===== config.mk =====
export PLATFORM = asap7
export DESIGN_NAME = nim_trigger_ctrl
export DESIGN_NICKNAME = d
export VERILOG_FILES = /design/src/rtl/nim_trig_pkg.sv /design/src/rtl/nim_sat_counter.sv /design/src/rtl/nim_trigger_ctrl.sv
export SDC_FILE = /design/constraint.sdc
export NUM_CORES = 1
export LEC_CHECK = 0
export BUFFER_PORTS_ARGS = -buffer_cell BUFx2_ASAP7_75t_R
export CAP_MARGIN = 20
export CORE_ASPECT_RATIO = 1.25
export CORE_UTILIZATION = 50
export CORNER = WC
export DETAILED_ROUTE_END_ITERATION = 6
export GPL_TIMING_DRIVEN = 0
export PLACE_DENSITY = 0.8
export SLEW_MARGIN = 15
export SYNTH_ARGS = -nofsm -noshare
export SYNTH_HDL_FRONTEND = slang
export SYNTH_HIERARCHICAL = 1
export SYNTH_MINIMUM_KEEP_SIZE = 0
export SYNTH_SLANG_ARGS = --single-unit

===== constraint.sdc =====
# times in ps, capacitances in fF
create_clock -name clk -period 1130 [get_ports clk]
set_clock_uncertainty 10 [all_clocks]
set_input_delay 113 -clock clk [delete_from_list [all_inputs] [get_ports clk]]
set_output_delay 113 -clock clk [all_outputs]
set_load 0.5 [all_outputs]

===== src/rtl/nim_trig_pkg.sv =====
// Shared types and field widths for the NIM trigger-decision controller.
package nim_trig_pkg;

    localparam int unsigned PRESCALE_W = 16;
    localparam int unsigned DEADTIME_W = 16;

    typedef enum logic [1:0] {
        DISABLED = 2'd0,
        ARMED    = 2'd1,
        WAIT_ACK = 2'd2,
        DEADTIME = 2'd3
    } trig_state_t;

endpackage


===== src/rtl/nim_sat_counter.sv =====
// Saturating event counter with synchronous clear; clear wins over a same-cycle increment.
module nim_sat_counter #(
    parameter int unsigned CNT_W = 32
) (
    input  logic             clk,
    input  logic             reset,
    input  logic             inc,
    input  logic             clr,
    output logic [CNT_W-1:0] count
);

    always_ff @(posedge clk or posedge reset) begin
        if (reset) begin
            count <= '0;
        end else if (clr) begin
            count <= '0;
        end else if (inc && (count != {CNT_W{1'b1}})) begin
            count <= count + CNT_W'(1);
        end
    end

endmodule


===== src/rtl/nim_trigger_ctrl.sv =====
// Coincidence/edge/prescale trigger decision with DAQ busy-ack handshake, deadtime and
// accepted/vetoed edge counters.
module nim_trigger_ctrl
    import nim_trig_pkg::*;
#(
    parameter int unsigned N_CHAN      = 8,
    parameter int unsigned CNT_W       = 32,
    parameter int unsigned ACK_TIMEOUT = 4096
) (
    input  logic                  clk,
    input  logic                  reset,
    input  logic                  run_enable,
    input  logic                  cnt_clear,
    input  logic [N_CHAN-1:0]     chan_trig,
    input  logic [N_CHAN-1:0]     coinc_mask,
    input  logic                  coinc_and,
    input  logic [PRESCALE_W-1:0] prescale,
    input  logic [DEADTIME_W-1:0] deadtime,
    input  logic                  daq_ack,
    output logic                  trig_accept,
    output logic                  trig_busy,
    output logic [CNT_W-1:0]      trig_count,
    output logic [CNT_W-1:0]      veto_count,
    output logic                  timeout_flag
);

    localparam int unsigned WT_W = (ACK_TIMEOUT > 2) ? $clog2(ACK_TIMEOUT) : 1;
    localparam logic [WT_W-1:0] WT_LAST = WT_W'(ACK_TIMEOUT - 1);

    trig_state_t           state;
    logic                  comb_c;
    logic                  comb_q;
    logic                  comb_qq;
    logic                  rise_c;
    logic                  pre_hit_c;
    logic                  trig_inc_c;
    logic                  veto_inc_c;
    logic                  ack_ok_c;
    logic                  wait_done_c;
    logic [PRESCALE_W-1:0] pre_cnt;
    logic [DEADTIME_W-1:0] dt_cnt;
    logic [WT_W-1:0]       wt_cnt;

    // An empty mask never fires, even in AND mode where the reduction would be vacuously true.
    assign comb_c = (|coinc_mask) &
                    (coinc_and ? (&(chan_trig | ~coinc_mask)) : (|(chan_trig & coinc_mask)));

    assign rise_c      = comb_q & ~comb_qq;
    // >= keeps a lowered prescale from stranding the counter above the new threshold.
    assign pre_hit_c   = (pre_cnt >= prescale);
    assign trig_inc_c  = run_enable && (state == ARMED) && rise_c && pre_hit_c;
    assign veto_inc_c  = run_enable && rise_c && ((state == WAIT_ACK) || (state == DEADTIME));
    assign ack_ok_c    = daq_ack && !trig_accept;
    assign wait_done_c = ack_ok_c || (wt_cnt == WT_LAST);

    // Combine/edge pipeline.
    always_ff @(posedge clk or posedge reset) begin
        if (reset) begin
            comb_q  <= 1'b0;
            comb_qq <= 1'b0;
        end else begin
            comb_q  <= comb_c;
            comb_qq <= comb_q;
        end
    end

    // Trigger FSM with prescale, ack-timeout and deadtime counters.
    always_ff @(posedge clk or posedge reset) begin
        if (reset) begin
            state        <= DISABLED;
            trig_accept  <= 1'b0;
            trig_busy    <= 1'b1;
            pre_cnt      <= '0;
            dt_cnt       <= '0;
            wt_cnt       <= '0;
            timeout_flag <= 1'b0;
        end else begin
            trig_accept <= 1'b0;
            if (!run_enable) begin
                state     <= DISABLED;
                trig_busy <= 1'b1;
            end else begin
                case (state)
                    DISABLED: begin
                        state     <= ARMED;
                        trig_busy <= 1'b0;
                        pre_cnt   <= '0;
                    end
                    ARMED: begin
                        if (rise_c) begin
                            if (pre_hit_c) begin
                                trig_accept <= 1'b1;
                                trig_busy   <= 1'b1;
                                pre_cnt     <= '0;
                                wt_cnt      <= '0;
                                state       <= WAIT_ACK;
                            end else begin
                                pre_cnt <= pre_cnt + PRESCALE_W'(1);
                            end
                        end
                    end
                    WAIT_ACK: begin
                        if (wait_done_c) begin
                            if (!ack_ok_c) begin
                                timeout_flag <= 1'b1;
                            end
                            dt_cnt <= deadtime;
                            if (deadtime == '0) begin
                                state     <= ARMED;
                                trig_busy <= 1'b0;
                            end else begin
                                state <= DEADTIME;
                            end
                        end else begin
                            wt_cnt <= wt_cnt + WT_W'(1);
                        end
                    end
                    DEADTIME: begin
                        dt_cnt <= dt_cnt - DEADTIME_W'(1);
                        if (dt_cnt <= DEADTIME_W'(1)) begin
                            state     <= ARMED;
                            trig_busy <= 1'b0;
                        end
                    end
                    default: begin
                        state     <= DISABLED;
                        trig_busy <= 1'b1;
                    end
                endcase
            end
            if (cnt_clear) begin
                timeout_flag <= 1'b0;
            end
        end
    end

    nim_sat_counter #(.CNT_W(CNT_W)) u_trig_cnt (
        .clk   (clk),
        .reset (reset),
        .inc   (trig_inc_c),
        .clr   (cnt_clear),
        .count (trig_count)
    );

    nim_sat_counter #(.CNT_W(CNT_W)) u_veto_cnt (
        .clk   (clk),
        .reset (reset),
        .inc   (veto_inc_c),
        .clr   (cnt_clear),
        .count (veto_count)
    );

endmodule


==> results.rst, run 1 <==
.. list-table::
   :header-rows: 1

   * - Metric
     - Value
   * - Synthesis-to-layout area growth
     - 21.1%
   * - Share of async-settable or async-resettable flops after synthesis
     - 100%
   * - Pleak
     - 1.51 uW
   * - Portion of the post-synthesis area used by sequential elements
     - 39.2%
   * - Synthesized cell area
     - 111 sq um
   * - Cell family with the largest share of critical-path delay
     - simple AND/OR/NAND/NOR gates
   * - Clock Sinks
     - 115
   * - Buffer type at the clock tree root
     - BUFx4
   * - Wire length of the first global-routing pass
     - 3.87 mm
   * - Pin count of the biggest net entering global routing
     - 27
   * - CTS clock-pin slew for the worst setup and hold paths
     - 20 ps
   * - DP Area
     - 129 sq um
   * - Minimum setup slack in the final design
     - 325 ps
   * - Worst Setup End Kind
     - register
   * - Max Clk Rate
     - 1.24 GHz
   * - Maximum vdd ir drop
     - 0.889 mV
   * - Number of instances in the synthesized netlist
     - 816
   * - Worst path bufs/invs
     - 3
   * - Count of port buffers added during placement
     - 119
   * - # resized after CTS
     - 0
   * - Routed length on M4
     - 237 microns
   * - Vias per Instance
     - 7.31
   * - Mean Syn Cell Area
     - 0.136 sq um
   * - Arrival @ worst endpoint
     - 884 ps
   * - Number of global-route vias before repair
     - 8217
   * - Number of antenna-violating nets in the routed design
     - 0
   * - Total routing resource utilization after global routing
     - 10.4%
   * - Post-route clock period utilization
     - 71.3%
   * - Slowest cell on the critical path
     - DFFASRHQNx1
   * - Clock latency of the later-clocked register in the worst-skew pair
     - 124 ps
   * - Overall via count from detail_route
     - 8796
   * - Final core utilization
     - 61.5%
   * - Vertical die dimension
     - 18.7 microns
   * - Wire length on M3
     - 1.30 mm
   * - Ratio of cells with drive above 1 in the final layout
     - 33.3%
   * - Pin slew with the least headroom to its limit
     - 133 ps
   * - Path category of the worst min-delay check
     - input port to register
   * - Area of the core
     - 219 sq um
   * - Hold violation total from the final report
     - 0
   * - Initial detailed-routing violation count
     - 271
   * - Count of distinct cell types in the synthesized netlist
     - 50
   * - Critical path fanouts, max
     - 10
   * - Summed negative setup slack over all endpoints
     - 0 ps
   * - Number of max-slew violations in the final report
     - 0
   * - Final setup violating endpoints
     - 0
   * - Flop-to-flop setup slack
     - 325 ps
   * - Hold_buf cts
     - 0
   * - Number of antenna diodes
     - 0
   * - Crit Path Class
     - register to register
   * - Wire length per cell
     - 2.00 microns
   * - RSZ-0062 raised after global routing
     - false
   * - Number of ports placed on the die boundary
     - 121
   * - Worst Setup Start Kind
     - register
   * - Clock tree from TritonCTS
     - built
   * - Cts bufs inserted
     - 17
   * - Power density cells
     - 1580 mW/mm^2
   * - Buffers from clock root to sink, at most
     - 2
   * - Number of levels the H-tree was split into
     - 4
   * - Required time of the critical path
     - 1209 ps
   * - Number of flip-flops and latches in the synthesized netlist
     - 115
   * - Number of instances on the worst hold path
     - 3
   * - Worst-case reg-to-reg path depth
     - 11
   * - Cell row count
     - 61
   * - Most used flip-flop cell after synthesis
     - DFFASRHQNx1
   * - Final instance area
     - 135 sq um
   * - Crit-path max cell delay
     - 124 ps
   * - Cells traversed along the worst timing path
     - AND2x2 -> OR5x1 -> OR4x1 -> AO21x1 -> AO21x1 -> BUFx2 -> INVx1 -> OA31x2 -> BUFx3 -> AND4x1 -> OA21x2
   * - Filler cell count in the final layout
     - 1150
   * - Cell mode on critical path
     - AO21x1
   * - Minimum setup slack after placement
     - 313 ps
   * - Number of stages on the worst setup path
     - 11
   * - Post-route worst hold slack
     - 12.6 ps
   * - Final wirelength
     - 2.41 mm
   * - Total of max-cap violations
     - 0
   * - YS warnings
     - 34
   * - Number of detailed-routing iterations run before antenna repair
     - 4
   * - Post-layout nets
     - 1124
   * - Count of unresolved DRC violations after routing
     - 0
   * - Uppermost metal layer occupied by signal nets
     - M5
   * - DRT M2 WL
     - 796 microns
   * - Slew Limit Headroom
     - 58.5%
   * - Run status
     - finished clean
   * - Die area
     - 286 sq um
   * - Post-CTS repair timing setup buffer count
     - 0
   * - Detail Placement HPWL
     - 1.82 mm
   * - Placer congestion estimate
     - 0.585
   * - Effective utilization at floorplan
     - 50.8%
   * - Overflow left after global routing
     - 0
   * - Overall die width
     - 15.3 microns
   * - Minimum period implied by the final worst setup slack
     - 805 ps
flip-flops by register name, indices dropped and copies added, names as in the netlist:
register,count
u_veto_cnt/count,32
comb_qq,1
timeout_flag,1
dt_cnt,16
trig_accept,1
comb_q,1
u_trig_cnt/count,32
wt_cnt,12
state,2
trig_busy,1
pre_cnt,16
where the power goes:
group / internal (uW) / leakage, uW / switching (uW)
Clock: 73.1 / 0.105 / 37.1
Sequential: 68.3 / 0.232 / 7.60
Combinational: 12.1 / 1.17 / 12.7
worst paths after layout:
kind | from | endpoint
min in group asynchronous | reset | u_veto_cnt/count[26]
max | pre_cnt[13] | u_trig_cnt/count[18]
min | deadtime[5] | dt_cnt[5]
max reg2reg | pre_cnt[13] | u_trig_cnt/count[18]
min reg2reg | comb_q | comb_qq
max in group asynchronous | reset | u_veto_cnt/count[18]
metrics by stage:
stage	cells	total power, uW
after detailed placement	1173	103
after global placement	1169	102
after floorplan	928	95.7
final	1203	212
after global routing	1203	218
after CTS	1203	213
cell usage after synthesis, types with 3 or more instances:
| library cell | number | area share (%) |
|---|---|---|
| AND2x2 | 26 | 2.0 |
| AND3x1 | 52 | 4.1 |
| AND4x1 | 22 | 2.0 |
| AND5x1 | 4 | 0.42 |
| AO21x1 | 45 | 3.5 |
| AO221x1 | 4 | 0.52 |
| AO22x1 | 8 | 0.94 |
| AO31x2 | 5 | 1.0 |
| AO32x1 | 6 | 0.63 |
| AOI211x1 | 4 | 0.63 |
| AOI21x1 | 25 | 2.6 |
| AOI22x1 | 5 | 0.66 |
| BUFx2 | 25 | 1.6 |
| BUFx3 | 8 | 0.63 |
| BUFx6f | 3 | 0.39 |
| DFFASRHQNx1 | 115 | 39 |
| INVx1 | 107 | 4.2 |
| MAJx2 | 3 | 0.35 |
| NAND2x1 | 37 | 2.9 |
| NAND3x1 | 3 | 0.43 |
| NOR2x1 | 21 | 1.7 |
| NOR3x1 | 11 | 1.6 |
| OA211x2 | 11 | 1.2 |
| OA21x2 | 40 | 3.7 |
| OA22x2 | 5 | 0.66 |
| OA31x2 | 5 | 0.98 |
| OAI21x1 | 29 | 3.0 |
| OAI22x1 | 6 | 0.79 |
| OR2x2 | 22 | 1.7 |
| OR2x4 | 4 | 0.42 |
| OR3x1 | 58 | 4.6 |
| OR4x1 | 21 | 1.9 |
| OR4x2 | 12 | 1.3 |
| OR5x1 | 22 | 2.3 |
| OR5x2 | 6 | 0.71 |
| TIEHIx1 | 3 | 0.12 |
| XNOR2x2 | 8 | 1.2 |
| XOR2x2 | 5 | 0.72 |
tightest hold or removal path, cell delays in order:
cell	delay, ps
BUFx2	26
AOI21x1	17
OAI22x1	12
cell usage in the layout (no fill, tap or decap), drive strengths merged, types with 10 or more instances in the layout:
cell type / netlist / final
TIEHI: 3 / 115
OA211: 11 / 11
OR2: 26 / 26
OAI21: 29 / 29
NAND2: 37 / 37
OA21: 40 / 40
AO21: 45 / 45
OR4: 33 / 33
OR5: 28 / 28
OR3: 60 / 60
DFFASRHQN: 115 / 115
AND3: 52 / 52
XNOR2: 10 / 10
NOR2: 21 / 21
BUF: 42 / 194
AOI21: 25 / 25
INV: 109 / 110
NOR3: 11 / 11
AND2: 26 / 26
AND4: 22 / 22
per-layer routing:
metal	GRT usage (%)	vias up
M2	22.0	4800
M5	2.79	0
M4	2.82	89
M6	0	0
M7	0	-
M1	-	3320
M3	22.9	587
cell families (layout without fill, tap and decap cells):
kind of cell	Yosys count	in the layout	synth area share, %
AO/OA/AOI/OAI	206	206	22.2
XOR/XNOR	15	15	2.19
adder cells (fa/ha/maj)	3	3	0.354
buffers and inverters	151	304	7.69
flip-flops	115	115	39.2
other	3	115	0.118
AND/OR/NAND/NOR	323	323	28.3
final cells by class:
type / instances / area, sq um / area share [%]
Clock inverter: 1 / 0.0729 / 0.0541
Multi-Input combinational cell: 547 / 58.9 / 43.8
Tap cell: 122 / 3.56 / 2.64
Clock buffer: 29 / 5.21 / 3.87
Inverter: 109 / 4.86 / 3.61
Timing Repair Buffer: 123 / 9.67 / 7.18
Buffer: 42 / 3.75 / 2.78
Tie cell: 115 / 5.03 / 3.74
Sequential cell: 115 / 43.6 / 32.4
Note: power is estimated with default switching activity, not from simulation.
==> inputs of run 2 (changes only) <==
- PLACE_DENSITY: 0.8 -> 0.83
- clock period: 1130 -> 650 ps (I/O delays scaled with it)
==> results.rst, run 2 (same netlist as run 1, synthesis figures left out) <==
.. list-table::
   :header-rows: 1

   * - Metric
     - Value
   * - Slowest cell on the critical path
     - DFFASRHQNx1
   * - Count of unresolved DRC violations after routing
     - 0 (unchanged)
   * - Biggest registers after layout
     - u_trig_cnt/count x32, u_veto_cnt/count x32
   * - Final wirelength
     - 2.49 mm (+3.2%)
   * - Area of the core
     - 219 sq um (unchanged)
   * - RSZ-0062 raised after global routing
     - false
   * - Die area
     - 286 sq um (unchanged)
   * - Number of antenna-violating nets in the routed design
     - 0 (unchanged)
   * - Wire length of the first global-routing pass
     - 3.99 mm (+3.1%)
   * - Proportion of power drawn by flip-flops and latches
     - 36.6% (+0.8 points)
   * - Count of placed standard cells in the final layout, fillers left out
     - 1250 (+3.9%)
   * - CTS clock-pin slew for the worst setup and hold paths
     - 22 ps (+2 ps)
   * - Overflow left after global routing
     - 0 (unchanged)
   * - Ratio of cells with drive above 1 in the final layout
     - 36.3% (+3.0 points)
   * - Power density cells
     - 2610 mW/mm^2 (+65%)
   * - Summed negative setup slack over all endpoints
     - 0 ps (unchanged)
   * - Pin count of the biggest net entering global routing
     - 25 (-7.4%)
   * - Clock group share of total power
     - 50.4% (-1.5 points)
   * - Area of the multi-input gates
     - 59.2 sq um (+0.52%)
   * - Commonest non-fill, non-tap cells in the layout
     - 187 x BUFx2, 115 x DFFASRHQNx1, 115 x TIEHIx1, 103 x INVx1, 58 x OR3x1
   * - Cell mode on critical path
     - AO21x2
   * - Number of detailed-routing iterations run before antenna repair
     - 4 (unchanged)
   * - Overall via count from detail_route
     - 9142 (+3.9%)
   * - Initial detailed-routing violation count
     - 160 (-41%)
   * - Clock latency of the later-clocked register in the worst-skew pair
     - 124 ps (about the same)
   * - Register area
     - 43.6 sq um (unchanged)
   * - Number of max-slew violations in the final report
     - 0 (unchanged)
   * - Count of port buffers added during placement
     - 119 (unchanged)
   * - Internal
     - 253 uW (+65%)
   * - Post-route clock period utilization
     - 98.4% (+27 points)
   * - Net switching power of the design
     - 105 uW (+83%)
   * - Clock tree from TritonCTS
     - built
   * - Crit Path Class
     - register to register
   * - Clock Sinks
     - 115 (unchanged)
   * - Hold violation total from the final report
     - 0 (unchanged)
   * - Detail Placement HPWL
     - 1.81 mm (-0.74%)
   * - Worst path bufs/invs
     - 2 (-1)
   * - Cts bufs inserted
     - 17 (unchanged)
   * - Vertical die dimension
     - 18.7 microns (unchanged)
   * - Critical path fanouts, max
     - 7 (-3)
   * - Wire length per cell
     - 1.99 microns (-0.64%)
   * - Worst Setup End Kind
     - register
   * - Cell row count
     - 61 (unchanged)
   * - Synthesis-to-layout area growth
     - 24.4%
   * - Cells traversed along the worst timing path
     - XNOR2x2 -> OR5x1 -> OR4x1 -> AO21x2 -> AO21x2 -> INVx6 -> OA31x2 -> BUFx6f -> AND4x1 -> OA21x2
   * - Number of global-route vias before repair
     - 8446 (+2.8%)
   * - Minimum period implied by the final worst setup slack
     - 640 ps (-165 ps)
   * - Run status
     - finished clean
   * - Number of ports placed on the die boundary
     - 121 (unchanged)
   * - Vias per Instance
     - 7.31 (about the same)
   * - Slew Limit Headroom
     - 63.0% (+4.5 points)
   * - Portion of total power attributed to combinational logic
     - 13.0% (+0.8 points)
   * - Placed cells
     - 1174 (+0.085%)
   * - Final setup violating endpoints
     - 0 (unchanged)
   * - Post-layout nets
     - 1169 (+4.0%)
   * - Max Clk Rate
     - 1.56 GHz (+26%)
   * - Effective utilization at floorplan
     - 50.8% (unchanged)
   * - Filler cell count in the final layout
     - 1135 (-1.3%)
   * - Buffers from clock root to sink, at most
     - 2 (unchanged)
   * - Startpoint of the most critical setup path
     - pre_cnt[15]
   * - Required time of the critical path
     - 732 ps (-477 ps)
   * - Worst Setup Start Kind
     - register
   * - Arrival @ worst endpoint
     - 721 ps (-163 ps)
   * - Cell family with the largest share of critical-path delay
     - simple AND/OR/NAND/NOR gates
   * - Overall die width
     - 15.3 microns (unchanged)
   * - Number of antenna diodes
     - 0 (unchanged)
   * - Total of max-cap violations
     - 0 (unchanged)
   * - Pleak
     - 1.58 uW (+5.0%)
   * - Worst flop-to-flop path startpoint
     - pre_cnt[15]
   * - Switching Fraction
     - 29.2% (+2.2 points)
   * - Worst hold path startpoint
     - coinc_and
   * - Most frequent standard cell in the layout excluding fill and tap cells
     - BUFx2
   * - Crit-path max cell delay
     - 93 ps (-32 ps)
   * - Path category of the worst min-delay check
     - input port to register
   * - Number of levels the H-tree was split into
     - 4 (unchanged)
   * - Total routing resource utilization after global routing
     - 10.6% (+0.27 points)
   * - Placer congestion estimate
     - 0.586 (+0.21%)
   * - Buffer type at the clock tree root
     - BUFx4
   * - Final core utilization
     - 63.2% (+1.7 points)
   * - Maximum vdd ir drop
     - 1.12 mV (+26%)
   * - Pin slew with the least headroom to its limit
     - 118 ps (-14.3 ps)
-- run 2: power groups by stage --
stage | clock network (uW) | registers (uW) | logic (uW)
3_3_place_gp | 0 | 134 | 42.0
5_1_grt | 189 | 133 | 49.5
2_1_floorplan | 0 | 132 | 33.2
6_report | 182 | 132 | 46.8
3_5_place_dp | 0 | 134 | 44.4
4_1_cts | 183 | 132 | 46.5
-- run 2: area by class of cell --
class,count,share of cell area (%)
plain buffers,41,2.77
clock buffers,25,3.22
clock inverters,7,0.390
inverters,109,3.56
multi-input cells,548,42.8
flip-flops and latches,115,31.5
well taps,122,2.57
tie cells,115,3.64
repair buffers,168,9.49
-- run 2: per-stage QoR --
stage	power [uW]	setup WS (ps)	hold WS, ps	area [sq um]
after CTS	361	0.295	3.92	138
after global placement	176	-52.3	72.8	129
after floorplan	166	0.629	47.6	116
after global routing	371	0.407	4.95	138
after detailed placement	178	-55.0	75.6	130
final	360	10.3	12.0	138
-- run 2: repair_timing --
item | 4_1_cts | 5_1_grt
resized for setup | 4 | 3
pin swaps | 5 | 4
setup buffers | 12 | 5
setup endpoints to repair | 30 | 23
hold buffers | 24 | 1
hold endpoints to repair | 59 | 1
cloned | 2 | 1
-- run 2: metal layers --
metal	routed length (microns)	GRT usage, %	vias up
M4	305	3.64	74
M1	-	-	3416
M7	0	0	-
M5	61	2.76	0
M2	818	23.4	4990
M6	0	0	0
M3	1300	22.4	662
-- run 2: tightest hold or removal path: cells and delay by family --
| family | cells | cell delay [ps] |
|---|---|---|
| buffers and inverters | 3 | 59 |
| AO/OA/AOI/OAI | 1 | 45 |
-- run 2: final timing paths --
check                                  endpoint  slack [ps]  cells after the start
hold reg to reg                         comb_qq          73                      1
min in group asynchronous   u_trig_cnt/count[2]          21                      5
hold / removal                           comb_q          12                      4
setup reg to reg           u_trig_cnt/count[18]          10                     10
max in group asynchronous  u_veto_cnt/count[16]         466                      6
setup / recovery           u_trig_cnt/count[18]          10                     10
